Note: the PDK is modified. The flow below ran on IHP SG13G2 with a modified .lib file, in which the cells' delays, pin capacitances and power were randomly rescaled. The results are therefore not those of the original IHP SG13G2. The other PDK files (.lef, .gds, wire RC) are unchanged.

**config.mk**
```make
export PLATFORM = ihp-sg13g2
export DESIGN_NAME = alu_operand_driver
export DESIGN_NICKNAME = d
export VERILOG_FILES = /design/src/rtl/alu_pkg.sv /design/src/rtl/alu_ref_model.sv /design/src/rtl/alu_operand_driver.sv
export SDC_FILE = /design/constraint.sdc
export NUM_CORES = 1
export LEC_CHECK = 0
export ABC_AREA = 1
export ABC_CLOCK_PERIOD_IN_PS = 1420
export BUFFER_PORTS_ARGS = -buffer_cell sg13g2_buf_2
export CORE_MARGIN = 24
export CORE_UTILIZATION = 45
export DETAILED_ROUTE_END_ITERATION = 6
export LIB_FILES = /design/modified/sg13g2_stdcell_typ_1p20V_25C.lib
export PLACE_DENSITY_LB_ADDON = 0.2
export RECOVER_POWER = 25
export SLEW_MARGIN = 40
export SYNTH_ARGS = -nofsm -noshare
export SYNTH_HDL_FRONTEND = slang
export SYNTH_SLANG_ARGS = --single-unit
```
**constraint.sdc**
```tcl
create_clock -name i_clk -period 1.42 [get_ports i_clk]
set_input_delay 0.071 -clock i_clk [delete_from_list [all_inputs] [get_ports i_clk]]
set_output_delay 0.071 -clock i_clk [all_outputs]
set_load 0.01 [all_outputs]
```
**src/rtl/alu_pkg.sv**
```systemverilog
// alu_pkg: shared ALU opcodes, driver FSM state type and default widths
package alu_pkg;
    localparam int NB_DATA_DEF = 8;
    localparam int NB_OP_DEF   = 6;
    localparam logic [5:0] OP_ADD = 6'b100000;
    localparam logic [5:0] OP_SUB = 6'b100010;
    localparam logic [5:0] OP_AND = 6'b100100;
    localparam logic [5:0] OP_OR  = 6'b100101;
    localparam logic [5:0] OP_XOR = 6'b100110;
    localparam logic [5:0] OP_NOR = 6'b100111;
    localparam logic [5:0] OP_SRA = 6'b000011;
    localparam logic [5:0] OP_SRL = 6'b000010;
    typedef enum logic [2:0] {
        S_IDLE,
        S_LOAD_A,
        S_GAP_A,
        S_LOAD_B,
        S_GAP_B,
        S_LOAD_OP,
        S_WAIT,
        S_RESP
    } drv_state_t;
endpackage

```
**src/rtl/alu_ref_model.sv**
```systemverilog
// alu_ref_model: combinational golden ALU that flags a disagreeing result/carry/zero
module alu_ref_model
    import alu_pkg::*;
#(
    parameter int NB_DATA = NB_DATA_DEF,
    parameter int NB_OP   = NB_OP_DEF
) (
    input  logic [NB_DATA-1:0] a,
    input  logic [NB_DATA-1:0] b,
    input  logic [NB_OP-1:0]   op,
    input  logic [NB_DATA-1:0] alu_data,
    input  logic               alu_carry,
    input  logic               alu_zero,
    output logic               mismatch
);
    logic [NB_DATA:0]   sum;
    logic [NB_DATA-1:0] res;
    logic               carry_chk;
    logic               known;
    // expected result per opcode; carry only checked for ADD/SUB, unknown ops never flag
    always_comb begin
        sum       = '0;
        res       = '0;
        carry_chk = 1'b0;
        known     = 1'b1;
        case (op)
            NB_OP'(OP_ADD): begin
                sum       = {1'b0, a} + {1'b0, b};
                res       = sum[NB_DATA-1:0];
                carry_chk = 1'b1;
            end
            NB_OP'(OP_SUB): begin
                sum       = {1'b0, a} + {1'b0, ~b} + {{NB_DATA{1'b0}}, 1'b1};
                res       = sum[NB_DATA-1:0];
                carry_chk = 1'b1;
            end
            NB_OP'(OP_AND): res = a & b;
            NB_OP'(OP_OR):  res = a | b;
            NB_OP'(OP_XOR): res = a ^ b;
            NB_OP'(OP_NOR): res = ~(a | b);
            NB_OP'(OP_SRA): res = $signed(a) >>> b;
            NB_OP'(OP_SRL): res = a >> b;
            default:        known = 1'b0;
        endcase
        mismatch = known & ((alu_data != res) | (alu_zero != (res == '0)) |
                            (carry_chk & (alu_carry != sum[NB_DATA])));
    end
endmodule

```
**src/rtl/alu_operand_driver.sv**
```systemverilog
// alu_operand_driver: replays a command as A/B/opcode load pulses, waits, returns the ALU result.
// Optional ALU_DRIVER_SELFCHECK_EN adds o_rsp_mismatch from an internal golden model.
module alu_operand_driver
    import alu_pkg::*;
#(
    parameter int NB_DATA     = NB_DATA_DEF,
    parameter int NB_OP       = NB_OP_DEF,
    parameter int GAP_CYCLES  = 1,
    parameter int RESULT_WAIT = 2
) (
    input  logic               i_clk,
    input  logic               i_reset,
    input  logic               i_cmd_valid,
    output logic               o_cmd_ready,
    input  logic [NB_DATA-1:0] i_cmd_a,
    input  logic [NB_DATA-1:0] i_cmd_b,
    input  logic [NB_OP-1:0]   i_cmd_op,
    output logic [NB_DATA-1:0] o_data,
    output logic               o_enable_1,
    output logic               o_enable_2,
    output logic               o_enable_3,
    input  logic [NB_DATA-1:0] i_alu_data,
    input  logic               i_alu_carry,
    input  logic               i_alu_zero,
    output logic               o_rsp_valid,
    input  logic               i_rsp_ready,
    output logic [NB_DATA-1:0] o_rsp_data,
    output logic               o_rsp_carry,
    output logic               o_rsp_zero,
`ifdef ALU_DRIVER_SELFCHECK_EN
    output logic               o_rsp_mismatch,
`endif
    output logic               o_busy
);
    localparam int CNT_MAX = (GAP_CYCLES > RESULT_WAIT) ? GAP_CYCLES : RESULT_WAIT;
    localparam int CW      = $clog2(CNT_MAX + 1);
    localparam logic [CW-1:0] GAP_LD  = CW'((GAP_CYCLES > 0) ? GAP_CYCLES - 1 : 0);
    localparam logic [CW-1:0] WAIT_LD = CW'(RESULT_WAIT - 1);
    drv_state_t         state, state_n;
    logic [CW-1:0]      cnt, cnt_n;
    logic [NB_DATA-1:0] a_q, b_q;
    logic [NB_OP-1:0]   op_q;
    logic [NB_DATA-1:0] op_word;
    logic               accept;
    logic               capture;
    assign accept  = (state == S_IDLE) && i_cmd_valid;
    assign capture = (state == S_WAIT) && (cnt == '0);
    assign op_word = NB_DATA'(op_q) << (NB_DATA - NB_OP);
    assign o_cmd_ready = (state == S_IDLE);
    assign o_busy      = (state != S_IDLE);
    assign o_enable_1  = (state == S_LOAD_A);
    assign o_enable_2  = (state == S_LOAD_B);
    assign o_enable_3  = (state == S_LOAD_OP);
    assign o_rsp_valid = (state == S_RESP);
    assign o_data = (state == S_LOAD_A  || state == S_GAP_A) ? a_q :
                    (state == S_LOAD_B  || state == S_GAP_B) ? b_q :
                    (state == S_LOAD_OP || state == S_WAIT)  ? op_word : '0;
    // next state; counters are reloaded on entry and hold at zero instead of wrapping
    always_comb begin
        state_n = state;
        cnt_n   = cnt;
        case (state)
            S_IDLE:    state_n = i_cmd_valid ? S_LOAD_A : S_IDLE;
            S_LOAD_A: begin
                state_n = (GAP_CYCLES == 0) ? S_LOAD_B : S_GAP_A;
                cnt_n   = GAP_LD;
            end
            S_GAP_A: begin
                state_n = (cnt == '0) ? S_LOAD_B : S_GAP_A;
                cnt_n   = (cnt == '0) ? cnt : cnt - CW'(1);
            end
            S_LOAD_B: begin
                state_n = (GAP_CYCLES == 0) ? S_LOAD_OP : S_GAP_B;
                cnt_n   = GAP_LD;
            end
            S_GAP_B: begin
                state_n = (cnt == '0) ? S_LOAD_OP : S_GAP_B;
                cnt_n   = (cnt == '0) ? cnt : cnt - CW'(1);
            end
            S_LOAD_OP: begin
                state_n = S_WAIT;
                cnt_n   = WAIT_LD;
            end
            S_WAIT: begin
                state_n = (cnt == '0) ? S_RESP : S_WAIT;
                cnt_n   = (cnt == '0) ? cnt : cnt - CW'(1);
            end
            S_RESP:    state_n = i_rsp_ready ? S_IDLE : S_RESP;
            default:   state_n = S_IDLE;
        endcase
    end
    // state and counter registers; reset aborts any sequence in flight
    always_ff @(posedge i_clk or negedge i_reset) begin
        if (!i_reset) begin
            state <= S_IDLE;
            cnt   <= '0;
        end else begin
            state <= state_n;
            cnt   <= cnt_n;
        end
    end
    // command latch on acceptance and result capture in the last settle cycle
    always_ff @(posedge i_clk or negedge i_reset) begin
        if (!i_reset) begin
            a_q         <= '0;
            b_q         <= '0;
            op_q        <= '0;
            o_rsp_data  <= '0;
            o_rsp_carry <= 1'b0;
            o_rsp_zero  <= 1'b0;
        end else begin
            if (accept) begin
                a_q  <= i_cmd_a;
                b_q  <= i_cmd_b;
                op_q <= i_cmd_op;
            end
            if (capture) begin
                o_rsp_data  <= i_alu_data;
                o_rsp_carry <= i_alu_carry;
                o_rsp_zero  <= i_alu_zero;
            end
        end
    end
`ifdef ALU_DRIVER_SELFCHECK_EN
    logic mismatch;
    alu_ref_model #(.NB_DATA(NB_DATA), .NB_OP(NB_OP)) u_ref (
        .a        (a_q),
        .b        (b_q),
        .op       (op_q),
        .alu_data (i_alu_data),
        .alu_carry(i_alu_carry),
        .alu_zero (i_alu_zero),
        .mismatch (mismatch)
    );
    // mismatch flag captured together with the response fields
    always_ff @(posedge i_clk or negedge i_reset) begin
        if (!i_reset)
            o_rsp_mismatch <= 1'b0;
        else if (capture)
            o_rsp_mismatch <= mismatch;
    end
`endif
endmodule

```
**ihp-sg13g2_excerpts/config.mk**
```make
# Some lines of ihp-sg13g2/config.mk
# The design's config.mk overrides what is set with ?=.
export DONT_USE_CELLS += \
sg13g2_lgcp_1 \
sg13g2_sighold \
sg13g2_slgcp_1 \
sg13g2_dfrbp_2
export CORE_MARGIN ?= 17.5
export PLACE_DENSITY ?= 0.65
export MIN_ROUTING_LAYER    ?= Metal2
export MAX_ROUTING_LAYER    ?= Metal5
```
**ihp-sg13g2_excerpts/tech.lef**
```lef
# Some lines of ihp-sg13g2/lef/sg13g2_tech.lef
LAYER Metal1
  TYPE ROUTING ;
  DIRECTION HORIZONTAL ;
  PITCH 0.42 ;
  WIDTH 0.16 ;
END Metal1
LAYER Metal2
  TYPE ROUTING ;
  DIRECTION VERTICAL ;
  PITCH 0.48 ;
  WIDTH 0.20 ;
END Metal2
LAYER Metal3
  TYPE ROUTING ;
  DIRECTION HORIZONTAL ;
  PITCH 0.42 ;
  WIDTH 0.20 ;
END Metal3
LAYER Metal4
  TYPE ROUTING ;
  DIRECTION VERTICAL ;
  PITCH 0.48 ;
  WIDTH 0.20 ;
END Metal4
LAYER Metal5
  TYPE ROUTING ;
  DIRECTION HORIZONTAL ;
  PITCH 0.42 ;
  WIDTH 0.20 ;
END Metal5
# Some lines of ihp-sg13g2/lef/sg13g2_stdcell.lef
SITE CoreSite
  CLASS CORE ;
  SIZE 0.48 BY 3.78 ;
END CoreSite
```
**ihp-sg13g2_excerpts/setRC.tcl**
```tcl
# Some lines of ihp-sg13g2/setRC.tcl
# kohm/um and pF/um, for estimates until the routed wires are extracted.
set_layer_rc -layer Metal2 -resistance 2.53519E-03 -capacitance 1.69121E-04
set_layer_rc -layer Metal3 -resistance 1.54329E-03 -capacitance 1.82832E-04
set_layer_rc -layer Metal4 -resistance 6.31424E-04 -capacitance 1.66454E-04
set_layer_rc -layer Metal5 -resistance 6.84051E-04 -capacitance 8.57431E-05
set_wire_rc -signal -resistance 2.07259E-03 -capacitance 1.73072E-04
set_wire_rc -clock -resistance 2.48603E-03 -capacitance 1.44812E-04
```
**ihp-sg13g2_excerpts/modified/cells.lib**
```liberty
/* Modified .lib (not the original IHP SG13G2 values) */
/* An excerpt, not the whole library; the values are the modified ones that the flow read. It holds,
   for a selection of cell families, the type with the most total area after synthesis of run 1.
   Some cells of the worst setup path after synthesis of run 1 are included. Delay tables are given
   for some arcs of that path, cut to the rows and columns near its slews and loads. Further tables
   are examples, with their first few index points only. Everything else is left out. */
/* /design/modified/sg13g2_stdcell_typ_1p20V_25C.lib (modified) */
library (sg13g2_stdcell_typ_1p20V_25C) {
  delay_model : table_lookup;
  capacitive_load_unit (1,pf);
  leakage_power_unit : "1pW";
  time_unit : "1ns";
  voltage_unit : "1V";
  input_threshold_pct_fall : 50;
  input_threshold_pct_rise : 50;
  nom_voltage : 1.2;
  output_threshold_pct_fall : 50;
  output_threshold_pct_rise : 50;
  slew_lower_threshold_pct_fall : 20;
  slew_lower_threshold_pct_rise : 20;
  slew_upper_threshold_pct_fall : 80;
  slew_upper_threshold_pct_rise : 80;
  power_lut_template (POWER_7x7ds1) {
    variable_1 : input_transition_time;
    variable_2 : total_output_net_capacitance;
  }
  lu_table_template (TIMING_DELAY_7x7ds1) {
    variable_1 : input_net_transition;
    variable_2 : total_output_net_capacitance;
  }
  power_lut_template (passive_POWER_7x1ds1) {
    variable_1 : input_transition_time;
  }
  cell (sg13g2_a21oi_1) {
    area : 9.072;
    cell_leakage_power : 38.9222;
    pin (Y) {
      direction : "output";
      function : "!((A1*A2)+B1)";
      max_capacitance : 0.3;
      timing () {
        related_pin : "A1";
        timing_sense : negative_unate;
        timing_type : combinational;
        cell_rise (TIMING_DELAY_7x7ds1) {
          index_1 ("0.0186, 0.0966, 0.174");
          index_2 ("0.001, 0.0234, 0.039");
          values ( \
            "0.0652052, 0.248397, 0.373543", \
            "0.10098, 0.293515, 0.41925", \
            "0.120564, 0.331448, 0.458783" \
          );
        }
      }
    }
    pin (A1) {
      direction : "input";
      capacitance : 0.00337559;
    }
    pin (A2) {
      direction : "input";
      capacitance : 0.00341543;
    }
    pin (B1) {
      direction : "input";
      capacitance : 0.00322368;
    }
  }
  cell (sg13g2_buf_16) {
    area : 45.36;
    cell_leakage_power : 471.033;
    pin (X) {
      direction : "output";
      function : "A";
      max_capacitance : 4.8;
      timing () {
        related_pin : "A";
        timing_sense : positive_unate;
        timing_type : combinational;
        cell_fall (TIMING_DELAY_7x7ds1) {
          index_1 ("0.0186, 0.0966");
          index_2 ("0.001, 0.3744");
          values ( \
            "0.0984717, 0.202114", \
            "0.156245, 0.261905" \
          );
        }
      }
    }
    pin (A) {
      direction : "input";
      capacitance : 0.0144924;
    }
  }
  cell (sg13g2_dfrbpq_1) {
    area : 48.9888;
    cell_leakage_power : 336.941;
    pin (Q) {
      direction : "output";
      function : "IQ";
      max_capacitance : 0.3;
      timing () {
        related_pin : "CLK";
        timing_sense : non_unate;
        timing_type : rising_edge;
        cell_fall (TIMING_DELAY_7x7ds1) {
          index_1 ("0.0186, 0.0966");
          index_2 ("0.001, 0.0234");
          values ( \
            "0.257656, 0.349227", \
            "0.320463, 0.412245" \
          );
        }
      }
    }
    pin (CLK) {
      direction : "input";
      capacitance : 0.00299125;
      internal_power () {
        rise_power (passive_POWER_7x1ds1) {
          index_1 ("0.0186, 0.0966");
          values ( \
            "0.0165702, 0.0159907" \
          );
        }
      }
    }
    pin (D) {
      direction : "input";
      capacitance : 0.00153319;
    }
    pin (RESET_B) {
      direction : "input";
      capacitance : 0.00549359;
    }
    ff (IQ,IQN) {
      clear : "RESET_B'";
      clocked_on : "CLK";
      next_state : "D";
    }
  }
  cell (sg13g2_inv_1) {
    area : 5.4432;
    cell_leakage_power : 26.4613;
    pin (Y) {
      direction : "output";
      function : "!(A)";
      max_capacitance : 0.3;
    }
    pin (A) {
      direction : "input";
      capacitance : 0.0029248;
    }
  }
  cell (sg13g2_inv_2) {
    area : 7.2576;
    pin (Y) {
      direction : "output";
      function : "!(A)";
      max_capacitance : 0.6;
      timing () {
        related_pin : "A";
        timing_sense : negative_unate;
        timing_type : combinational;
        cell_rise (TIMING_DELAY_7x7ds1) {
          index_1 ("0.0186, 0.0966");
          index_2 ("0.001, 0.0468");
          values ( \
            "0.0207429, 0.0977904", \
            "0.0390497, 0.146991" \
          );
        }
      }
    }
    pin (A) {
      direction : "input";
      capacitance : 0.00578838;
    }
  }
  cell (sg13g2_nand2_1) {
    area : 7.2576;
    cell_leakage_power : 39.8103;
    pin (Y) {
      direction : "output";
      function : "!(A*B)";
      max_capacitance : 0.3;
      internal_power () {
        related_pin : "B";
        rise_power (POWER_7x7ds1) {
          index_1 ("0.0186, 0.0966");
          index_2 ("0.001, 0.0234, 0.039");
          values ( \
            "0.00209078, 0.00224892, 0.00222247", \
            "0.00192727, 0.00210301, 0.00210858" \
          );
        }
      }
    }
    pin (A) {
      direction : "input";
      capacitance : 0.00282821;
    }
    pin (B) {
      direction : "input";
      capacitance : 0.00291856;
    }
  }
  cell (sg13g2_nand2_2) {
    area : 10.8864;
    pin (Y) {
      direction : "output";
      function : "!(A*B)";
      max_capacitance : 0.6;
      timing () {
        related_pin : "A";
        timing_sense : negative_unate;
        timing_type : combinational;
        cell_fall (TIMING_DELAY_7x7ds1) {
          index_1 ("0.0186, 0.0966, 0.174");
          index_2 ("0.001, 0.0468");
          values ( \
            "0.0335884, 0.155469", \
            "0.0588837, 0.205561", \
            "0.0731559, 0.24907" \
          );
        }
      }
    }
    pin (A) {
      direction : "input";
      capacitance : 0.00547979;
    }
    pin (B) {
      direction : "input";
      capacitance : 0.00559887;
    }
  }
  cell (sg13g2_nor2_2) {
    area : 10.8864;
    cell_leakage_power : 56.3927;
    pin (Y) {
      direction : "output";
      function : "!(A+B)";
      max_capacitance : 0.3;
      timing () {
        related_pin : "B";
        timing_sense : negative_unate;
        timing_type : combinational;
        cell_rise (TIMING_DELAY_7x7ds1) {
          index_1 ("0.0186, 0.0966");
          index_2 ("0.001, 0.0234, 0.039");
          values ( \
            "0.0478338, 0.152948, 0.223262", \
            "0.0794407, 0.205193, 0.277085" \
          );
        }
      }
    }
    pin (A) {
      direction : "input";
      capacitance : 0.00667382;
    }
    pin (B) {
      direction : "input";
      capacitance : 0.00644497;
    }
  }
  cell (sg13g2_o21ai_1) {
    area : 9.072;
    cell_leakage_power : 88.648;
    pin (Y) {
      direction : "output";
      function : "!((A1+A2)*B1)";
      max_capacitance : 0.3;
      timing () {
        related_pin : "A2";
        timing_sense : negative_unate;
        timing_type : combinational;
        cell_rise (TIMING_DELAY_7x7ds1) {
          index_1 ("0.0186, 0.0966");
          index_2 ("0.001, 0.0234");
          values ( \
            "0.0801228, 0.296419", \
            "0.120419, 0.345229" \
          );
        }
      }
      internal_power () {
        related_pin : "B1";
        rise_power (POWER_7x7ds1) {
          index_1 ("0.0186, 0.0966, 0.174");
          index_2 ("0.001, 0.0234");
          values ( \
            "0.00169162, 0.0022046", \
            "0.00153842, 0.00196884", \
            "0.00168653, 0.00182435" \
          );
        }
      }
    }
    pin (A1) {
      direction : "input";
      capacitance : 0.00262981;
    }
    pin (A2) {
      direction : "input";
      capacitance : 0.00260567;
    }
    pin (B1) {
      direction : "input";
      capacitance : 0.00250351;
    }
  }
}
```
# results with the modified .lib
* Word-level counts from Yosys, hierarchy flattened
Cells that the tools add are included.
Widths: inputs -> output; s select.
** Operators by class
- Reductions and logical operators :: 12
- Equal/unequal tests :: 8
- Multiplexer cells :: 11
- $add $sub $neg :: 1
** Operators by type and width (count)
- $mux 8 :: 3
- $pmux 3 s8 :: 1
- $eq 3x3->1 const B :: 4
- $eq 3x2->1 const B :: 2
- $pmux 2 s3 :: 1
- $reduce_bool 3->1 :: 2
- $mux 1 :: 4
- $eq 3x1->1 const B :: 1
- $logic_not 3->1 :: 1
- $logic_or 1x1->1 :: 3
- $mux 3 :: 1
- $reduce_or 3->1 :: 1
- $logic_and 1x1->1 :: 2
- $logic_not 2->1 :: 1
- $mux 2 :: 1
- $ne 2x2->1 const B :: 1
- $reduce_and 2->1 :: 1
- $reduce_or 2->1 :: 1
- $sub 2x1->2 const B :: 1
** Word-level totals
- Flip-flop bits (word level) :: 37
- Output and inout port bits :: 24
- Logic and storage cells :: 40
- Input bits :: 36

* Logic depth before layout (Yosys ltp)
Gate-level depths: netlist of run 1.
- Depth after elaboration :: 5
- Gate-level depth with buffers :: 9

* Worst setup path before layout of run 1
Ideal clock, no wire load.
- Path kind :: register to register
- Start :: register state[0]
- End :: register op_q[0]
- Buffers on the path :: 3
- Arrival :: 1.141 ns
- Cell stages (with the launch flop) :: 9
- Clock period less this slack :: 1.364 ns
- Slack :: 0.056 ns
- Path through :: dfrbpq_1 buf_8 nor2_2 nand2_2 inv_2 nand2_2 buf_8 buf_16 o21ai_1
** On the way
- Longest elaborated chain between the ends :: 2
** RTL lines
- start: declaration :: RTL line alu_operand_driver.sv:39 : drv_state_t state, state_n;
- start signal: assignment :: RTL line alu_operand_driver.sv:98 : state <= state_n;
- $logic_not 3->1
- net o_cmd_ready :: RTL line alu_operand_driver.sv:14 : output logic o_cmd_ready,
- $logic_and 1x1->1 :: RTL line alu_operand_driver.sv:46 : assign accept = (state == S_IDLE) && i_cmd_valid;
- end signal: assignment :: RTL line alu_operand_driver.sv:115 : op_q <= i_cmd_op;
- end: declaration :: RTL line alu_operand_driver.sv:42 : logic [NB_OP-1:0] op_q;
The timed path passes the listed nets, and every way through them passes these cells.
A chain may end at the register's enable or synchronous reset.

* Worst setup path in the final report of run 1
- Start :: register state[0]
- End :: output port o_data[6]
** On the way
- Longest elaborated chain between the ends :: 5
** RTL lines
- $eq 3x3->1 :: RTL line alu_operand_driver.sv:57 : (state == S_LOAD_OP || state == S_WAIT) ? op_word : '0;
- $logic_or 1x1->1 :: RTL line alu_operand_driver.sv:57
- $mux 8 :: RTL line alu_operand_driver.sv:57
- $mux 8 :: RTL line alu_operand_driver.sv:56 : (state == S_LOAD_B || state == S_GAP_B) ? b_q :
- $mux 8 * :: RTL line alu_operand_driver.sv:55 : assign o_data = (state == S_LOAD_A || state == S_GAP_A) ? a_q :
- end: declaration :: RTL line alu_operand_driver.sv:18 : output logic [NB_DATA-1:0] o_data,
Mark *: on every way between the ends. The rest lies on a longest branch, timed or not.

* Cells and area after synthesis of run 1, for the excerpt's cell types
** Cells by type
- dfrbpq_1 :: count 37, area 1812.6 um^2
- nand2_1 :: count 60, area 435.5 um^2
- o21ai_1 :: count 37, area 335.7 um^2
- inv_1 :: count 50, area 272.2 um^2
- buf_16 :: count 3, area 136.1 um^2
- nand2_2 :: count 2, area 21.8 um^2
- nor2_2 :: count 1, area 10.9 um^2
- a21oi_1 :: count 1, area 9.1 um^2
- inv_2 :: count 1, area 7.3 um^2
- other types (6) :: count 35, area 357.4 um^2
- total :: count 227, area 3398.4 um^2

* Slew, load and delay along the worst setup path after synthesis of run 1
Ideal clock, no wire load.
** Launch
- Path kind :: register to register
- Clock arrival at the launching flip-flop :: 0.0000 ns
** Arcs
- dfrbpq_1 :: arc CLK->Q, edges rise->fall, slew at the input 0.0000 ns, fanout 1, load capacitance 0.0072 pF, arc delay 0.2678 ns, output arrival 0.2678 ns
- buf_8 :: arc A->X, edges fall->fall, slew at the input 0.0537 ns, fanout 8, load capacitance 0.0260 pF, arc delay 0.1382 ns, output arrival 0.4061 ns
- nor2_2 :: arc B->Y, edges fall->rise, slew at the input 0.0412 ns, fanout 2, load capacitance 0.0084 pF, arc delay 0.0939 ns, output arrival 0.5000 ns
- nand2_2 :: arc A->Y, edges rise->fall, slew at the input 0.0979 ns, fanout 3, load capacitance 0.0185 pF, arc delay 0.1153 ns, output arrival 0.6152 ns
- inv_2 :: arc A->Y, edges fall->rise, slew at the input 0.0938 ns, fanout 2, load capacitance 0.0156 pF, arc delay 0.0724 ns, output arrival 0.6876 ns
- nand2_2 :: arc A->Y, edges rise->fall, slew at the input 0.0597 ns, fanout 1, load capacitance 0.0072 pF, arc delay 0.0651 ns, output arrival 0.7527 ns
- buf_8 :: arc A->X, edges fall->fall, slew at the input 0.0497 ns, fanout 9, load capacitance 0.0638 pF, arc delay 0.1562 ns, output arrival 0.9089 ns
- buf_16 :: arc A->X, edges fall->fall, slew at the input 0.0624 ns, fanout 10, load capacitance 0.0269 pF, arc delay 0.1382 ns, output arrival 1.0470 ns
- o21ai_1 :: arc A2->Y, edges fall->rise, slew at the input 0.0351 ns, fanout 1, load capacitance 0.0015 pF, arc delay 0.0937 ns, output arrival 1.1408 ns
** At the end point
- Arrival :: 1.1408 ns
- Data required time :: 1.1968 ns
- Slack :: 0.0561 ns

# results with the modified .lib
==> results of run 1 <==
==> cell type report <==
type                       instances  area, um2
multi-input combinational        128       1100
fill                             323       2003
timing repair buffer             147       1836
sequential                        37       1818
clock buffer                      12      174.2
inverter                          51      293.9
==> flip-flops by register name, summed over array words and instances, names as in the netlist <==
| name | flops |
|---|---|
| a_q | 8 |
| b_q | 8 |
| cnt | 2 |
| o_rsp_carry | 1 |
| o_rsp_data | 8 |
| o_rsp_zero | 1 |
| op_q | 6 |
| state | 3 |
==> metal layers <==
metal | vias to the layer above | part of all wire (%)
Metal5 | - | 0
Metal3 | 35 | 39
Metal2 | 819 | 59
Metal4 | 0 | 2.6
Metal1 | 1020 | -
==> layout by cell type, fill, tap and decap left out, types with 13 or more instances in the layout <==
cell | synthesis | routed
nand2_1 | 60 | 51
buf_4 | 0 | 13
inv_1 | 50 | 44
nand3_1 | 24 | 24
o21ai_1 | 37 | 37
dfrbpq_1 | 37 | 34
dlygate4sd3_1 | 0 | 33
buf_8 | 3 | 14
buf_2 | 4 | 66
buf_1 | 1 | 30
==> where the power goes <==
group	switching, mW	internal (mW)	total (mW)
logic	0.917	0.940	1.86
clock network	0.245	0.272	0.518
registers	0.170	3.12	3.29
total	1.33	4.33	5.66
==> critical path, cell delays in order, from the launching register on <==
cell,delay [ns]
dfrbpq_2,0.38
buf_1,0.15
inv_1,0.07
nand2_1,0.07
nand2_2,0.09
inv_4,0.06
buf_8,0.12
nand3_1,0.12
nand3_1,0.12
buf_2,0.17
==> per-stage QoR <==
stage	area, um2	utilization [%]
global placement	4028	55.75
detailed placement	4028	55.75
CTS	4883	67.58
finish	5222	72.28
floorplan	3398	-
global route	5222	72.28
==> cell families (layout without fill, tap and decap cells) <==
logic type / Yosys count / in the layout / synth area share [%]
AO/OA/AOI/OAI: 38 / 38 / 10.14
flip-flops: 37 / 37 / 53.34
buffers and inverters: 62 / 210 / 15.59
AND/OR/NAND/NOR: 90 / 90 / 20.93
==> how the worst max path moves through the flow <==
stage                                      endpoint  cells after the start
after floorplan                 op_q[0]$_DFFE_PN0P_                      8
after detailed placement  o_rsp_data[1]$_DFFE_PN0P_                      5
after global placement                    o_data[2]                      9
after CTS                                 o_data[1]                      9
after global routing                      o_data[0]                      9
final                                     o_data[6]                      9
==> repair_timing <==
action                                  4_1_cts  5_1_grt
gates resized for setup                      25       38
pin swaps                                     9        9
setup buffers                                 8        4
hold buffers                                 32        1
endpoints found under the hold margin        32        2
endpoints found under the setup margin       27       44
==> flow_metrics.tcl, run 1 <==
set metrics [dict create \
    min_from "i_cmd_valid" \
    yosysWarnings 1 \
    drv_fanout 0 \
    drive_above_1_share_pct 32.00 \
    grtUsagemetal2_pct 15.89 \
    hold_violations 0 \
    post-route-drc-count 0 \
    tap_cells 0 \
    dp.final_hpwl_um 5499 \
    drt-initial-drc-count 91 \
    syn-num-nets 263 \
    top_usage_layer "Metal2" \
    worst_setup_path_end_kind "primary output" \
    worstPathMaxFanout 4 \
    rr_startpoint "state[0]$_DFF_PN0_" \
    ios 60 \
    yosys.area.top_type "dfrbpq_1" \
    r2r_slack_ns -0.12 \
    numPortBuffers 59 \
    first_pass_iters 4 \
    tightestPinTransition_ns 0.3841 \
    cts_root_buf "buf_4" \
    syn-mean-instance-area_um2 14.97 \
    syn_inst 227 \
    tritoncts "built" \
    worstPathRequired_ns 1.35 \
    avgViaCountPerCell 4.997 \
    grt_pass1_vias 1875 \
    wl_metal4_um 205 \
    whs_path_depth 4 \
    cellLeakagePower_nw 69.77 \
    startpoint_type "register" \
    powerDensity_nw_per_um2 1084 \
    fin_cells 375 \
    antenna_found_initial 0 \
    gr-total-overflow 0 \
    timing.hold.ws_ns 0.1694 \
    fin_crit_ns 1.804 \
    num_vias 1874 \
    num_rows 22 \
    relSlewSlack_pct 84.68 \
    ys_ff_latch 37 \
    synthTopCellsByArea "dfrbpq_1 53%, nand2_1 13%, o21ai_1 9.9%, inv_1 8.0%, nand3_1 6.4%" \
    ys_seq_area_share_pct 53.34 \
    wl_metal2_um 4691 \
    rsz0062_at_grt "yes" \
    max_freq_ghz 0.5542 \
    setup_violations 22 \
    dr_wl_metal3_um 3079 \
    globalRouteTotalUtil_pct 5.827 \
    hp-class "in2reg" \
    vdd_ir_drop_max_uv 7797 \
    drt-wirelength-per-cell_um 21.27 \
    synth_commonest_cells "60 x nand2_1, 50 x inv_1, 37 x dfrbpq_1, 37 x o21ai_1, 24 x nand3_1" \
    post-synth-top-count-cell "nand2_1" \
    path_clk_slew_ns 0.07 \
    failed_checks "negative setup slack" \
    dieArea_um2 18200 \
    dpl.cell_count 321 \
    routed_wl_um 7976 \
    clock_skew_ns 0.007262 \
    r2r_end "o_rsp_data[4]$_DFFE_PN0P_" \
    cts_buffers 9 \
    use_metal4_pct 0 \
    netlist_area_um2 3398 \
    start_util_pct 47.04 \
    areaGrowthSynthToFinish_pct 53.66 \
    metal3_usage_pct 8.322 \
    ant_nets 0 \
    ys.flop_type "dfrbpq_1" \
    nets 410 \
    startpoint "state[0]$_DFF_PN0_" \
    path_class "reg2out" \
    ys_types 15 \
    max_cap_violations 0 \
    insertion_delay_ns 0.37 \
    synth_top_area_share_pct 53.34 \
    core_um2 7225 \
    period_share_pct 127.1 \
    diodes 0 \
    outcome "finished, violations left" \
    drv_slew 0 \
    fin_ws_ns -0.3843 \
    tns_ns -3.484 \
    die_w_um 134.9 \
    clkSinkCount 37 \
    cts_buffer_depth 2 \
    grt_max_degree 9 \
    r2r_cells 7 \
    die_y_um 134.9 \
    dp_slack_ns -0.05294 \
    grt_pass1_wl_um 11440 \
    crit_arrival_ns 1.73 \
    gp_congestion 0.4893 \
    h-tree-depth 3 \
    p_total_mw 5.661 \
    min_delay_worst_endpoint "b_q[5]$_DFFE_PN0P_" \
]
Note: power is estimated with default switching activity, not from simulation.
==> run 2, diff against run 1 <==
- ABC_CLOCK_PERIOD_IN_PS: 1420 -> 2200
- clock period: 1.42 -> 2.2 ns (I/O delays scaled with it)
# results with the modified .lib
==> run 2 against run 1 <==
The run now ends clean; flip-flop and latch count stayed put; first-iteration DRC count increased by 15%; utilization down 12 points; setup slack gained 0.64 ns; largest cell class is now flip-flops and latches; routed wire length fell by 15%; critical path type unchanged; critical path depth shrank 2; sequential share of layout area increased by 6.6 points; highest routed layer unchanged; clock skew up 0.0015 ns; clock power fell by 36%; via count shrank 13%; non-clock buffer count is 45 lower.
==> flow_metrics.tcl, run 2 (synthesized netlist as in run 1, its figures left out) <==
set metrics [dict create \
    grt_pass1_vias 1641 \
    drive_above_1_share_pct 23.94 \
    hold_violations 0 \
    tightestPinTransition_ns 0.3721 \
    rr_startpoint "state[2]$_DFF_PN0_" \
    startpoint_type "register" \
    cellLeakagePower_nw 81.18 \
    path_clk_slew_ns 0.07 \
    tritoncts "built" \
    vdd_ir_drop_max_uv 4766 \
    p_total_mw 3.267 \
    worstPathRequired_ns 2.09 \
    num_rows 22 \
    post-route-drc-count 0 \
    dieArea_um2 18200 \
    dp_slack_ns 0.4715 \
    avgViaCountPerCell 4.964 \
    routed_wl_um 6816 \
    areaGrowthSynthToFinish_pct 29.04 \
    dp.final_hpwl_um 5333 \
    period_share_pct 88.18 \
    diodes 0 \
    max_freq_ghz 0.5155 \
    crit_arrival_ns 1.83 \
    min_delay_worst_endpoint "a_q[0]$_DFFE_PN0P_" \
    ios 60 \
    first_pass_iters 4 \
    setup_violations 0 \
    r2r_end "b_q[1]$_DFFE_PN0P_" \
    worst_setup_path_end_kind "primary output" \
    cts_root_buf "buf_4" \
    drt-wirelength-per-cell_um 20.65 \
    tap_cells 0 \
    hp-class "in2reg" \
    globalRouteTotalUtil_pct 5.149 \
    ant_nets 0 \
    cts_buffer_depth 2 \
    whs_path_depth 3 \
    max_cap_violations 0 \
    final_cell_mix "60 x nand2_1, 60 x buf_2, 50 x inv_1, 37 x o21ai_1, 34 x dfrbpq_1" \
    dr_wl_metal3_um 2769 \
    timing.hold.ws_ns 0.006337 \
    worstPathMaxFanout 8 \
    die_y_um 134.9 \
    outcome "finished, final reports clean" \
    grt_pass1_wl_um 10250 \
    drv_slew 0 \
    wl_metal4_um 49 \
    antenna_found_initial 0 \
    insertion_delay_ns 0.36 \
    clock_skew_ns 0.008727 \
    cts_buffers 9 \
    start_util_pct 47.04 \
    dpl.cell_count 295 \
    tns_ns 0 \
    fin_crit_ns 1.940 \
    powerDensity_nw_per_um2 745.1 \
    gp_congestion 0.4910 \
    r2r_slack_ns 0.52 \
    clkSinkCount 37 \
    fin_util_pct 60.70 \
    gr-total-overflow 0 \
    h-tree-depth 3 \
    relSlewSlack_pct 85.16 \
    num_vias 1638 \
    fin_area_um2 4385 \
    numPortBuffers 59 \
    reg_top3 "a_q x8, b_q x8, o_rsp_data x8" \
    placed_area_um2 3830 \
    rsz0062_at_grt "no" \
    grt_max_degree 9 \
    nets 365 \
    fin_ws_ns 0.2601 \
    path_class "reg2out" \
    wl_metal2_um 3996 \
    drt-initial-drc-count 105 \
    core_um2 7225 \
    min_from "i_cmd_a[0]" \
    drv_fanout 0 \
    r2r_cells 7 \
    die_w_um 134.9 \
    fin_cells 330 \
]
## run 2: what timing repair did
item	in CTS	in global routing
hold buffers	19	4
endpoints found under the setup margin	0	7
resized for setup	0	5
setup buffers	0	0
hold endpoints to repair	19	4
## run 2: final cells by class
type	count	area [um2]
Clock buffer	12	174.2
Multi-Input combinational cell	128	1056
Timing Repair Buffer	102	1058
Fill cell	395	2840
Sequential cell	37	1818
Inverter	51	279.4
## run 2: critical path: stages (launching register included)
cell,delay (ns)
dfrbpq_2,0.37
buf_2,0.21
nand2_1,0.08
nand2_1,0.17
buf_2,0.24
nand2_1,0.06
nand3_1,0.14
buf_2,0.19
## run 2: power by group
group | total [mW] | switching (mW) | internal [mW]
clock network | 0.332 | 0.156 | 0.176
registers | 2.14 | 0.123 | 2.01
logic | 0.801 | 0.456 | 0.344
total | 3.27 | 0.736 | 2.53
## run 2: worst max path at each step
stage	from	to	slack, ns	depth (start not counted)
finish	state[2]$_DFF_PN0_	o_data[2]	0.26	7
global route	state[0]$_DFF_PN0_	o_data[0]	0.03	8
CTS	state[2]$_DFF_PN0_	o_data[3]	0.10	7
detailed placement	state[2]$_DFF_PN0_	o_rsp_data[6]$_DFFE_PN0P_	0.47	5
global placement	state[2]$_DFF_PN0_	o_rsp_carry$_DFFE_PN0P_	0.54	5
floorplan	state[0]$_DFF_PN0_	op_q[0]$_DFFE_PN0P_	0.84	8
## run 2: per-layer routing
metal / GRT usage (%) / vias to the layer above / part of all wire [%]
Metal3: 7.650 / 12 / 41
Metal5: 0 / - / 0
Metal1: - / 930 / -
Metal4: 0 / 0 / 0.72
Metal2: 13.66 / 696 / 59
